File: config.mk
export PLATFORM = ihp-sg13g2
export DESIGN_NAME = req_capture_encoder
export DESIGN_NICKNAME = d
export VERILOG_FILES = /design/src/rtl/req_capture_encoder.sv
export SDC_FILE = /design/constraint.sdc
export NUM_CORES = 1
export LEC_CHECK = 0
export ABC_AREA = 1
export BUFFER_PORTS_ARGS = -buffer_cell sg13g2_buf_2
export CAP_MARGIN = 20
export CORE_AREA = 22 22 85 88
export CTS_BUF_LIST = sg13g2_buf_4
export DETAILED_ROUTE_END_ITERATION = 8
export DIE_AREA = 0 0 107 110
export GPL_ROUTABILITY_DRIVEN = 0
export MAX_ROUTING_LAYER = Metal4
export PLACE_DENSITY = 0.58
export SLEW_MARGIN = 20
export SYNTH_ARGS = -nofsm -noshare
export SYNTH_HDL_FRONTEND = slang
export SYNTH_SLANG_ARGS = --single-unit
File: constraint.sdc
create_clock -name clk -period 1.55 [get_ports clk]
set_clock_uncertainty 0.2 [all_clocks]
set_input_delay 0.31 -clock clk [delete_from_list [all_inputs] [get_ports clk]]
set_output_delay 0.31 -clock clk [all_outputs]
set_load 0.01 [all_outputs]
File: src/rtl/req_capture_encoder.sv
// Request capture and 4-to-2 encode front-end: sticky pending bits served as registered codes over valid/ready.
// Optional macro RR_PRIORITY_EN selects round-robin arbitration instead of fixed 3>2>1>0 priority.
module req_capture_encoder #(
  parameter int CNT_W = 8
) (
  input  logic             clk,
  input  logic             rst_n,
  input  logic             y3,
  input  logic             y2,
  input  logic             y1,
  input  logic             y0,
  output logic             w1,
  output logic             w0,
  output logic             out_valid,
  input  logic             out_ready,
  output logic             more,
  output logic [3:0]       pending,
  output logic [CNT_W-1:0] served_cnt
);

  typedef enum logic {S_IDLE = 1'b0, S_HOLD = 1'b1} state_t;

  state_t           r_state;
  state_t           w_state_next;
  logic [3:0]       r_pending;
  logic [1:0]       r_code;
  logic             r_valid;
  logic             r_more;
  logic [CNT_W-1:0] r_cnt;

  logic [3:0]       w_req;
  logic [3:0]       w_cand;
  logic [1:0]       w_sel;
  logic [3:0]       w_sel_oh;
  logic             w_load;
  logic [3:0]       w_pending_next;
  logic [1:0]       w_code_next;
  logic             w_valid_next;
  logic             w_more_next;
  logic             w_cnt_inc;

  function automatic logic [1:0] pick_fixed(input logic [3:0] c);
    logic [1:0] idx;
    casez (c)
      4'b1???: idx = 2'd3;
      4'b01??: idx = 2'd2;
      4'b001?: idx = 2'd1;
      default: idx = 2'd0;
    endcase
    return idx;
  endfunction

`ifdef RR_PRIORITY_EN
  logic [1:0] r_last;

  // Walk downward so the final hit is the first set bit after the last-served index.
  function automatic logic [1:0] pick_rr(input logic [3:0] c, input logic [1:0] last);
    logic [1:0] idx;
    logic [1:0] res;
    res = last + 2'd1;
    for (int i = 3; i >= 0; i--) begin
      idx = last + 2'd1 + 2'(i);
      if (c[idx]) begin
        res = idx;
      end else begin
        res = res;
      end
    end
    return res;
  endfunction

  assign w_sel = pick_rr(w_cand, r_last);

  always_ff @(posedge clk or negedge rst_n) begin
    if (!rst_n) begin
      r_last <= 2'd3;
    end else if (w_load) begin
      r_last <= w_sel;
    end
  end
`else
  assign w_sel = pick_fixed(w_cand);
`endif

  assign w_req    = {y3, y2, y1, y0};
  assign w_cand   = r_pending | w_req;
  assign w_sel_oh = 4'b0001 << w_sel;
  assign w_load   = (w_cand != 4'b0000) &&
                    ((r_state == S_IDLE) || ((r_state == S_HOLD) && out_ready));

  // A same-edge re-request of an already pending selected line survives the clear.
  always_comb begin
    w_pending_next = r_pending | w_req;
    if (w_load) begin
      w_pending_next = (w_cand & ~w_sel_oh) | (w_req & w_sel_oh & r_pending);
    end else begin
      w_pending_next = r_pending | w_req;
    end
  end

  always_ff @(posedge clk or negedge rst_n) begin
    if (!rst_n) begin
      r_state <= S_IDLE;
    end else begin
      r_state <= w_state_next;
    end
  end

  always_comb begin
    w_state_next = r_state;
    case (r_state)
      S_IDLE: begin
        if (w_load) w_state_next = S_HOLD;
        else        w_state_next = S_IDLE;
      end
      S_HOLD: begin
        if (w_load)         w_state_next = S_HOLD;
        else if (out_ready) w_state_next = S_IDLE;
        else                w_state_next = S_HOLD;
      end
      default: w_state_next = S_IDLE;
    endcase
  end

  always_comb begin
    w_code_next  = r_code;
    w_valid_next = r_valid;
    w_more_next  = r_more;
    w_cnt_inc    = 1'b0;
    case (r_state)
      S_IDLE: begin
        if (w_load) begin
          w_code_next  = w_sel;
          w_valid_next = 1'b1;
          w_more_next  = (w_pending_next != 4'b0000);
        end else begin
          w_valid_next = 1'b0;
          w_more_next  = r_more;
        end
      end
      S_HOLD: begin
        w_cnt_inc = out_ready;
        if (w_load) begin
          w_code_next  = w_sel;
          w_valid_next = 1'b1;
          w_more_next  = (w_pending_next != 4'b0000);
        end else if (out_ready) begin
          w_valid_next = 1'b0;
          w_more_next  = 1'b0;
        end else begin
          w_valid_next = 1'b1;
          w_more_next  = (w_pending_next != 4'b0000);
        end
      end
      default: begin
        w_valid_next = 1'b0;
        w_more_next  = 1'b0;
      end
    endcase
  end

  always_ff @(posedge clk or negedge rst_n) begin
    if (!rst_n) begin
      r_pending <= 4'b0000;
      r_code    <= 2'b00;
      r_valid   <= 1'b0;
      r_more    <= 1'b0;
      r_cnt     <= '0;
    end else begin
      r_pending <= w_pending_next;
      r_code    <= w_code_next;
      r_valid   <= w_valid_next;
      r_more    <= w_more_next;
      if (w_cnt_inc) begin
        r_cnt <= r_cnt + {{(CNT_W-1){1'b0}}, 1'b1};
      end
    end
  end

  assign w1         = r_code[1];
  assign w0         = r_code[0];
  assign out_valid  = r_valid;
  assign more       = r_more;
  assign pending    = r_pending;
  assign served_cnt = r_cnt;

endmodule

; ---- After elaboration in Yosys (flattened, before gate mapping)
; Cells that the tools add are included.
[totals]
in_bits = 7
wordCells = 34
ff_bits = 16
[classes]
addsub = 1
n_mux = 12
n_reduce_logical = 5
bitwise = 7
eq_ne = 3
shift = 1
[ops]
columns = cell, count
row1 = bitwise AND 4 bit, 3
row2 = adder 8 x 1 -> 8 bit (second input constant), 1
row3 = bitwise OR 4 bit, 2
row4 = nonzero test 4 bit, 2
row5 = 2-to-1 mux 1 bit, 7
row6 = one-hot mux 2 bit (3 select lines), 1
row7 = 2-to-1 mux 4 bit, 1
row8 = inverter 4 bit, 1
row9 = one-hot mux 1 bit (2 select lines), 2
row10 = left shift 1 x 2 -> 4 bit (first input constant), 1
row11 = == test 3 x 1 -> 1 bit (second input constant), 1
row12 = == test 2 x 1 -> 1 bit (second input constant), 1
row13 = logical AND 1 bit, 2
row14 = 2-to-1 mux 2 bit, 1
row15 = != test 2 bit (second input constant), 1
row16 = logical OR 1 bit, 1
row17 = inverter 1 bit, 1

; ---- Logic depth before layout (Yosys ltp)
; Gate-level depths: netlist of the first run.
[logic_depth]
depth_word = 12
ltp_mapped = 8
mapped_depth_nobuf = 8

; ---- Worst setup path before layout of the first run
; Ideal clock, no wire load.
[synth_path]
path_kind = input to register
start = input port out_ready
end = register r_cnt[7] (netlist: served_cnt[7])
path_buffers = 0
path_slack_ns = 0.369
setup_time_ns = 0.123
path_stages = 8
arrival_ns = 0.858
path_cell_list = nand2_2 -> nor2_2 -> nand2_2 -> nor2b_2 -> nand2_2 -> nor2b_2 -> nand2_2 -> xnor2_1
[synth_between]
elab_chain_cells = 1
[synth_lines]
columns = element, line_no
row1 = from (decl), 15  ; input logic out_ready,
row2 = 2-to-1 mux 1 bit, 130  ; case (r_state)
row3 = to (signal assigned), 175  ; r_cnt <= r_cnt + {{(CNT_W-1){1'b0}}, 1'b1};
row4 = to (decl), 29  ; logic [CNT_W-1:0] r_cnt;
; No other way between the ends.
; A chain may end at the register's enable or synchronous reset.

==> summary.txt, run 1 <==
outcome -> finished, final reports clean
final WL -> 2270 um
synthesized instance count -> 67
fin crit period -> 1.17 ns
DR WL/cell -> 23.7 um
area leader, netlist -> dfrbpq_1
RSZ-0062 raised after global routing -> false
Critical Path Most Common Cell -> nand2_2
Max Cap Violations -> 0
share of cells above drive strength 1 -> 0.417
Syn Nets -> 74
Bufs on Longest Clock Path -> 2
worst hold path class -> reg -> reg
drt pass-1 iters -> 3
delay-heaviest family, CP -> simple AND/OR/NAND/NOR gates
crit path launch type -> register
crit path launch -> out_valid
worst hold margin -> 0.0823 ns
Mapped Area -> 0.00130 mm2
Residual DRC -> 0
CP endpoint -> served_cnt[7]
Worst path slowest cell -> dfrbpq_1
Crit. End Element -> register
synthesized flop and latch total -> 16
Slew headroom -> 0.908
Die Ht -> 110 um
Post-CTS Setup Repair Bufs -> 0
Starting Density -> 0.321
pwr dens -> 720 mW/mm2
Fin Setup TNS -> 0 ns
Slowest Stage Delay on Critical Path -> 0.21 ns
Lkg Pwr -> 160 nW
syn_area_per_cell -> 19.4 um2
stages on the worst setup path -> 8
CTS tree -> built
final slew viol count -> 0
worst skew pair latency -> 0.18 ns
vias in the first global route -> 577
TAP cells -> 0
Post-CTS Hold Buffers -> 0
sequential fraction of the synthesis area -> 0.604
Reg clk slew, reported paths -> 0.04 ns
violation count after the first detailed-route iteration -> 22
crit path kind -> reg -> reg
WP data arrival -> 1.04 ns
Final Hold Viols -> 0
# setup viols final -> 0
Core Footprint -> 0.00404 mm2
worst reg2reg path endpoint -> served_cnt[7]
antenna viol nets, final -> 0
cts repair resizes -> 0
full die area -> 0.0118 mm2
worst slew pin tran -> 0.230 ns
Final Core Density -> 0.392
Final period util -> 0.758
Max Freq -> 851 MHz
Layout area overhead -> 22.1%
Peak VDD IR -> 6.10 mV
total number of vias -> 488
DP HPWL -> 1850 um
RR Startpoint -> out_valid
worst path cell trace -> nand2_2, nor2_2, nand2_2, nor2b_2, nand2_2, nor2b_2, nand2_2, xnor2_1
Ys Warns -> 1
nets@finish -> 105
CP required -> 1.41 ns
largest net degree at the start of global routing -> 9
GRT overflow -> 0
crit path max fanout -> 4
Worst Reg-to-Reg Cells -> 8
max-fanout violation count -> 0
Synth cell types -> 17
Worst Path Buf+Inv -> 0
share of the synthesized area in the top cell type -> 0.604
first-pass GRT wire length -> 3590 um
top cells by area, synth -> dfrbpq_1 60%, nand2_2 5.9%, a21oi_1 4.9%
total track usage -> 0.0428
clk root buf -> buf_4
I/O Buffers -> 22
H-tree lvl count -> 2
flop-to-flop setup slack -> 0.38 ns
via density per instance -> 5.08
I/O pin cnt -> 23
n_diodes -> 0
CTS buffer count -> 5
initial antenna violation count -> 0
clk sink count -> 16
row cnt -> 17
die width -> 107 um
cells in the final DEF (no fill, tap or decap):
cell type,count
inv_1,5
mux2_1,2
nor2_1,5
nand3_1,3
nor2b_2,3
o21ai_1,1
xor2_1,3
nand2_2,7
a21oi_1,7
dfrbpq_1,16
xnor2_1,4
nand2_1,4
buf_4,5
buf_2,22
nor2_2,2
and2_1,2
nand3b_1,1
nor2b_1,1
buf_1,2
inv_2,1
per-stage QoR:
step | worst slack [ns] | instance area [um2] | instances | power, W
after floorplan | 0.369 | 1300 | 67 | 0.000837
after global routing | 0.295 | 1580 | 96 | 0.00120
after detailed placement | 0.232 | 1510 | 91 | 0.000944
after CTS | 0.368 | 1580 | 96 | 0.00116
after global placement | 0.260 | 1510 | 91 | 0.000940
final | 0.375 | 1580 | 96 | 0.00114
synthesized netlist by cell type:
cell	instances
nand3b_1	1
nand3_1	3
nor2_1	5
nor2b_1	1
xor2_1	3
and2_1	2
nor2b_2	3
nand2_1	4
inv_2	1
o21ai_1	1
nand2_2	7
inv_1	5
dfrbpq_1	16
nor2_2	2
mux2_1	2
xnor2_1	4
a21oi_1	7
registers in the layout (all words and copies together) (netlist names):
name and cells:
served_cnt 8, r_code 2, more 1, pending 4, out_valid 1
routing by layer:
metal	global-route usage	wire, um	up-vias
Metal5	-	0	-
Metal4	0	0	0
Metal3	0.0484	949	0
Metal2	0.0784	1330	201
Metal1	-	-	287
worst min path at each step:
stage | start | slack [ns] | to | cells after the start
4_1_cts | served_cnt[7] | 0.08 | served_cnt[7] | 1
6_report | served_cnt[7] | 0.08 | served_cnt[7] | 1
5_1_grt | rst_n | 0.08 | served_cnt[1] | 1
2_1_floorplan | served_cnt[7] | 0.09 | served_cnt[7] | 1
3_5_place_dp | served_cnt[7] | 0.08 | served_cnt[7] | 1
3_3_place_gp | served_cnt[7] | 0.08 | served_cnt[7] | 1
logic make-up after synthesis:
group	Yosys count	synth area share
flops	16	0.604
buf+inv	6	0.0266
xor+xnor	7	0.0783
compound gates	8	0.0559
mux	2	0.0280
simple gates	28	0.207
final cells by class:
cell class              count  area [um2]
fillers                   269        2460
flip-flops and latches     16         784
multi-input cells          45         479
repair buffers             24         214
clock buffers               5        72.6
inverters                   6        34.5
power breakdown:
part / switching (W) / internal, W
Sequential: 0.0000561 / 0.000671
Clock: 0.0000937 / 0.000118
Combinational: 0.0000855 / 0.000116
Note: power is estimated with default switching activity, not from simulation.
==> inputs of run 2 (changes only) <==
Settings changed: ABC_AREA 1 to 0, PLACE_DENSITY 0.58 to 0.57.
Clock period 1.55 ns to 1.1 ns, I/O delays scaled along.
==> run 2 against run 1 <==
  * The flow now finishes with violations (setup timing)
  * Clock power is 46% higher
  * Register-to-register slack worse by 0.52 ns
  * Die area stayed put
  * Non-clock buffer count is 20 higher
  * Hold slack worse by 0.068 ns
==> summary.txt, run 2 <==
failing checks -> setup timing
Slew headroom -> 0.911 (was 0.908)
placed inst area -> 0.00164 mm2 (was 0.00151 mm2)
total number of vias -> 603 (was 488)
max reg flops -> 8 (unchanged)
Final period util -> 1.13 (was 0.758)
clk root buf -> buf_4 (unchanged)
fin crit period -> 1.25 ns (was 1.17 ns)
antenna viol nets, final -> 0 (unchanged)
pre-CTS setup slack -> -0.263 ns (was 0.232 ns)
area leader, netlist -> dfrbpq_1 (unchanged)
I/O pin cnt -> 23 (unchanged)
Mapped Area -> 0.00129 mm2 (was 0.00130 mm2)
Final Cell Area -> 0.00176 mm2 (was 0.00158 mm2)
Setup WS post-layout -> -0.148 ns (was 0.375 ns)
RR Startpoint -> pending[2] (was out_valid)
initial antenna violation count -> 0 (unchanged)
vias in the first global route -> 646 (was 577)
Reg clk slew, reported paths -> 0.04 ns (about the same)
outcome -> complete, but fails checks (was finished, final reports clean)
multi-input logic area -> 492 um2 (was 479 um2)
crit path max fanout -> 4 (unchanged)
worst reg2reg path endpoint -> more (was served_cnt[7])
nets@finish -> 124 (was 105)
worst hold path class -> in -> async (was reg -> reg)
Ys Warns -> 1 (unchanged)
top-count cell post-synth -> dfrbpq_1 (unchanged)
n_diodes -> 0 (unchanged)
predominant post-synthesis flop cell -> dfrbpq_1 (unchanged)
final slew viol count -> 0 (unchanged)
crit path kind -> reg -> reg (unchanged)
register area -> 791 um2 (was 784 um2)
worst skew pair latency -> 0.18 ns (about the same)
first-pass GRT wire length -> 4080 um (was 3590 um)
RSZ-0062 raised after global routing -> true (was false)
Core Footprint -> 0.00404 mm2 (unchanged)
via density per instance -> 5.15 (was 5.08)
TAP cells -> 0 (unchanged)
worst hold margin -> 0.0139 ns (was 0.0823 ns)
violation count after the first detailed-route iteration -> 62 (was 22)
Layout area overhead -> 36.5% (was 22.1%)
Starting Density -> 0.318 (was 0.321)
I/O Buffers -> 22 (unchanged)
# setup viols final -> 1 (was 0)
Die Ht -> 110 um (unchanged)
share of the synthesized area in the top cell type -> 0.609 (was 0.604)
pwr dens -> 923 mW/mm2 (was 720 mW/mm2)
share of cells above drive strength 1 -> 0.342 (was 0.417)
CTS tree -> built (unchanged)
Worst Reg-to-Reg Cells -> 5 (was 8)
Final Hold Viols -> 0 (unchanged)
die width -> 107 um (unchanged)
crit path launch type -> register (unchanged)
GRT overflow -> 0 (unchanged)
Synth cell types -> 20 (was 17)
Max Freq -> 801 MHz (was 851 MHz)
WP data arrival -> 1.12 ns (was 1.04 ns)
commonest non-fill, non-tap cells in the layout -> 27 x buf_2, 17 x buf_1, 12 x dfrbpq_1 (was 22 x buf_2, 16 x dfrbpq_1, 7 x nand2_2, 7 x a21oi_1)
flop-to-flop setup slack -> -0.15 ns (was 0.38 ns)
final WL -> 2490 um (was 2270 um)
Max Cap Violations -> 0 (unchanged)
DP HPWL -> 1970 um (was 1850 um)
Bufs on Longest Clock Path -> 2 (unchanged)
clk sink count -> 16 (unchanged)
Synth top cells by count -> 16 x dfrbpq_1, 6 x a21oi_1, 6 x nor2_1 (was 16 x dfrbpq_1, 7 x a21oi_1, 7 x nand2_2)
row cnt -> 17 (unchanged)
Lkg Pwr -> 151 nW (was 160 nW)
Power Total -> 0.00162 W (was 0.00114 W)
full die area -> 0.0118 mm2 (unchanged)
DR WL/cell -> 21.3 um (was 23.7 um)
drt pass-1 iters -> 4 (was 3)
Fin Setup TNS -> -0.148 ns (was 0 ns)
H-tree lvl count -> 2 (unchanged)
CP required -> 0.97 ns (was 1.41 ns)
Crit. End Element -> register (unchanged)
synthesized flop and latch total -> 16 (unchanged)
synthesized instance count -> 66 (was 67)
sequential fraction of the synthesis area -> 0.609 (was 0.604)
CTS buffer count -> 5 (unchanged)
largest net degree at the start of global routing -> 9 (unchanged)
syn_area_per_cell -> 19.5 um2 (was 19.4 um2)
Peak VDD IR -> 4.75 mV (was 6.10 mV)
total track usage -> 0.0454 (was 0.0428)
top cells by area, synth -> dfrbpq_1 61%, xnor2_1 5.6%, a21oi_1 4.2% (was dfrbpq_1 60%, nand2_2 5.9%, a21oi_1 4.9%)
Fill cells -> 261 (was 269)
Post-CTS Hold Buffers -> 0 (unchanged)
Syn Nets -> 73 (was 74)
Residual DRC -> 0 (unchanged)
max-fanout violation count -> 0 (unchanged)
commonest non-fill, non-tap cell in the layout -> buf_2 (unchanged)
worst slew pin tran -> 0.223 ns (was 0.230 ns)
==> run 2: changes by cell type in the layout (fill, tap and decap cells not counted), moves of 2 or more <==
cell      before  now
buf_2         22   27
nor3_1         0    2
dfrbpq_2       0    4
nand4_1        0    2
dfrbpq_1      16   12
nand2_2        7    1
nor2b_2        3    0
buf_1          2   17
o21ai_1        1    3
==> run 2: what timing repair did <==
item	4_1_cts	5_1_grt
setup buffers	0	2
resized for setup	1	6
setup endpoints to repair	2	7
cloned	0	0
pin swaps	2	2
==> run 2: kinds of logic after synthesis <==
kind of cell	after synthesis	synth area share
flip-flops	16	0.609
multiplexers	1	0.0141
AND/OR/NAND/NOR	27	0.196
XOR/XNOR	8	0.0903
AO/OA/AOI/OAI	10	0.0733
buffers and inverters	4	0.0169
==> run 2: final cells by class <==
type	instances	share of cell area
Sequential cell	16	0.450
Inverter	4	0.0124
Multi-Input combinational cell	46	0.280
Clock inverter	2	0.00620
Clock buffer	5	0.0413
Timing Repair Buffer	44	0.210
==> run 2: worst max-delay path by stage <==
stage / start / end / slack (ns) / cells past startpoint
floorplan: y3 / more / -0.18 / 5
CTS: pending[2] / more / -0.15 / 5
detailed placement: y3 / more / -0.26 / 6
finish: pending[2] / more / -0.15 / 5
global route: pending[2] / more / -0.19 / 5
global placement: y3 / more / -0.21 / 6
==> run 2: through the flow <==
stage / utilization / cells
final: 0.435 / 117
after global routing: 0.435 / 117
after CTS: 0.427 / 115
after detailed placement: 0.406 / 108
after global placement: 0.406 / 108
after floorplan: - / 66
==> run 2: critical path, stage by stage, from the launching register on <==
cell and delay [ns]:
dfrbpq_1 0.19, nor4_2 0.21, nand4_1 0.13, nor2b_1 0.11, or4_1 0.18, mux2_1 0.12
==> run 2: power by group <==
part / switching (W) / internal [W]
Sequential: 0.0000638 / 0.000944
Clock: 0.000137 / 0.000172
Combinational: 0.000143 / 0.000160
Total: 0.000345 / 0.00128
==> run 2: layer usage <==
metal	part of all wire	vias up	wire (um)	GRT usage
Metal1	-	338	-	-
Metal2	0.52	255	1300	0.0792
Metal3	0.47	10	1170	0.0545
Metal4	0.011	0	28	0
Metal5	0	-	0	-
==> inputs of run 3 (changes only) <==
==> constraint.sdc (replaced) <==
create_clock -name clk -period 1.1 [get_ports clk]
set_clock_uncertainty 0.2 [all_clocks]
set_input_delay 0.11 -clock clk [delete_from_list [all_inputs] [get_ports clk]]
set_output_delay 0.11 -clock clk [all_outputs]
set_load 0.01 [all_outputs]
==> run 3 against run 2 <==
  * The run ends with hold timing, setup timing unresolved
  * Utilization rose by 0.18 points
  * Final area rose by 0.41%
  * Combinational power hardly changed
  * Critical endpoint unchanged
==> summary.txt, run 3 (synthesis gave the netlist of run 2 again) <==
outcome -> complete, but fails checks (unchanged)
failing checks -> hold timing, setup timing (was setup timing)
largest net degree at the start of global routing -> 9 (unchanged)
via density per instance -> 5.33 (was 5.15)
crit path kind -> reg -> reg (unchanged)
WP data arrival -> 1.10 ns (was 1.12 ns)
crit path launch type -> register (unchanged)
Metal4 wire length -> 40 um (was 28 um)
CTS tree -> built (unchanged)
Slew headroom -> 0.911 (about the same)
CTS buffer count -> 5 (unchanged)
Peak VDD IR -> 14.3 mV (was 4.75 mV)
Top Layer Used -> Metal4 (unchanged)
vias in the first global route -> 653 (was 646)
commonest non-fill, non-tap cell in the layout -> buf_2 (unchanged)
first-pass GRT wire length -> 3870 um (was 4080 um)
WL Metal2 -> 1300 um (about the same)
clk sink count -> 16 (unchanged)
Starting Density -> 0.318 (unchanged)
n_diodes -> 0 (unchanged)
RSZ-0062 raised after global routing -> true (unchanged)
crit path max fanout -> 4 (unchanged)
pwr dens -> 909 mW/mm2 (was 923 mW/mm2)
max-fanout violation count -> 0 (unchanged)
worst slew pin tran -> 0.222 ns (was 0.223 ns)
multi-input logic area -> 497 um2 (was 492 um2)
row cnt -> 17 (unchanged)
Crit. End Element -> register (unchanged)
drt pass-1 iters -> 4 (unchanged)
I/O pin cnt -> 23 (unchanged)
routed wl Metal3 -> 1160 um (was 1170 um)
Final Cell Area -> 0.00176 mm2 (about the same)
nets@finish -> 124 (unchanged)
Fill cells -> 260 (was 261)
final WL -> 2500 um (was 2490 um)
CP required -> 0.96 ns (was 0.97 ns)
TAP cells -> 0 (unchanged)
# setup viols final -> 1 (unchanged)
placed inst area -> 0.00163 mm2 (was 0.00164 mm2)
H-tree lvl count -> 2 (unchanged)
Die Ht -> 110 um (unchanged)
Max Freq -> 806 MHz (was 801 MHz)
Final Core Density -> 0.436 (was 0.435)
worst hold path class -> in -> reg (was in -> async)
antenna viol nets, final -> 0 (unchanged)
total number of vias -> 613 (was 603)
Reg clk slew, reported paths -> 0.03 ns (was 0.04 ns)
violation count after the first detailed-route iteration -> 40 (was 62)
dpl cells -> 107 (was 108)
crit path launch -> pending[2] (unchanged)
DR WL/cell -> 21.7 um (was 21.3 um)
final slew viol count -> 0 (unchanged)
Lkg Pwr -> 150 nW (was 151 nW)
RR Startpoint -> pending[2] (unchanged)
share of cells above drive strength 1 -> 0.330 (was 0.342)
Setup WS post-layout -> -0.141 ns (was -0.148 ns)
initial antenna violation count -> 0 (unchanged)
fin crit period -> 1.24 ns (was 1.25 ns)
worst hold margin -> -0.0682 ns (was 0.0139 ns)
Layout area overhead -> 37.1% (was 36.5%)
Core Footprint -> 0.00404 mm2 (unchanged)
register area -> 791 um2 (unchanged)
Post-CTS Hold Buffers -> 2 (was 0)
post-route insts no fill -> 115 (was 117)
max reg flops -> 8 (unchanged)
full die area -> 0.0118 mm2 (unchanged)
commonest non-fill, non-tap cells in the layout -> 24 x buf_2, 18 x buf_1, 12 x dfrbpq_1 (was 27 x buf_2, 17 x buf_1, 12 x dfrbpq_1)
DP HPWL -> 2030 um (was 1970 um)
worst skew pair latency -> 0.18 ns (about the same)
GRT overflow -> 0 (unchanged)
Hold Startpoint -> y3
Power Total -> 0.00160 W (was 0.00162 W)
total track usage -> 0.0436 (was 0.0454)
Max Cap Violations -> 0 (unchanged)
I/O Buffers -> 22 (unchanged)
clk root buf -> buf_4 (unchanged)
Final period util -> 1.13 (about the same)
Residual DRC -> 0 (unchanged)
die width -> 107 um (unchanged)
Final Hold Viols -> 3 (was 0)
Bufs on Longest Clock Path -> 2 (unchanged)
[run 3: changes by cell type in the layout (fill, tap and decap cells not counted)]
cell	before	now
a21oi_1	6	5
a21oi_2	0	1
buf_1	17	18
buf_2	27	24
dlygate4sd3_1	0	2
inv_1	6	4
[run 3: routing by layer]
| layer | track usage | up-vias |
|---|---|---|
| Metal5 | - | - |
| Metal4 | 0 | 0 |
| Metal3 | 0.0548 | 12 |
| Metal2 | 0.0727 | 263 |
| Metal1 | - | 338 |
[run 3: repair_timing]
| action | in CTS | in global routing |
|---|---|---|
| setup buffers | 1 | 1 |
| resized for setup | 0 | 5 |
| pin swaps | 2 | 3 |
| endpoints found under the hold margin | 5 | 2 |
| endpoints found under the setup margin | 2 | 4 |
| gates cloned | 0 | 0 |
[run 3: final cells by class]
class                      instances  share of cell area
sequential                        16               0.449
multi-input combinational         46               0.282
timing repair buffer              44               0.216
clock buffer                       5              0.0412
inverter                           4              0.0123
[run 3: final timing paths]
path | to | slack, ns | cells past startpoint
setup / recovery | more | -0.14 | 5
hold / removal | pending[3] | -0.07 | 3
setup reg to reg | more | -0.14 | 5
hold reg to reg | served_cnt[7] | 0.09 | 1
max in group asynchronous | served_cnt[3] | 0.15 | 3
min in group asynchronous | pending[2] | 0.27 | 2
[run 3: worst max-delay path, stage by stage (launching register included)]
cell and delay (ns):
dfrbpq_2 0.19, nor4_2 0.21, nand4_1 0.13, nor2b_1 0.11, or4_1 0.18, mux2_1 0.11
[run 3: through the flow]
step	setup TNS, ns	setup WS (ns)
3_3_place_gp	-0.0998	-0.0998
3_5_place_dp	-0.161	-0.145
5_1_grt	-0.289	-0.202
6_report	-0.141	-0.141
4_1_cts	-0.132	-0.132
2_1_floorplan	-0.165	-0.140
[run 3: report_power, final]
group	switching [W]	internal [W]
Sequential	0.0000631	0.000948
Clock	0.000122	0.000166
Combinational	0.000144	0.000160
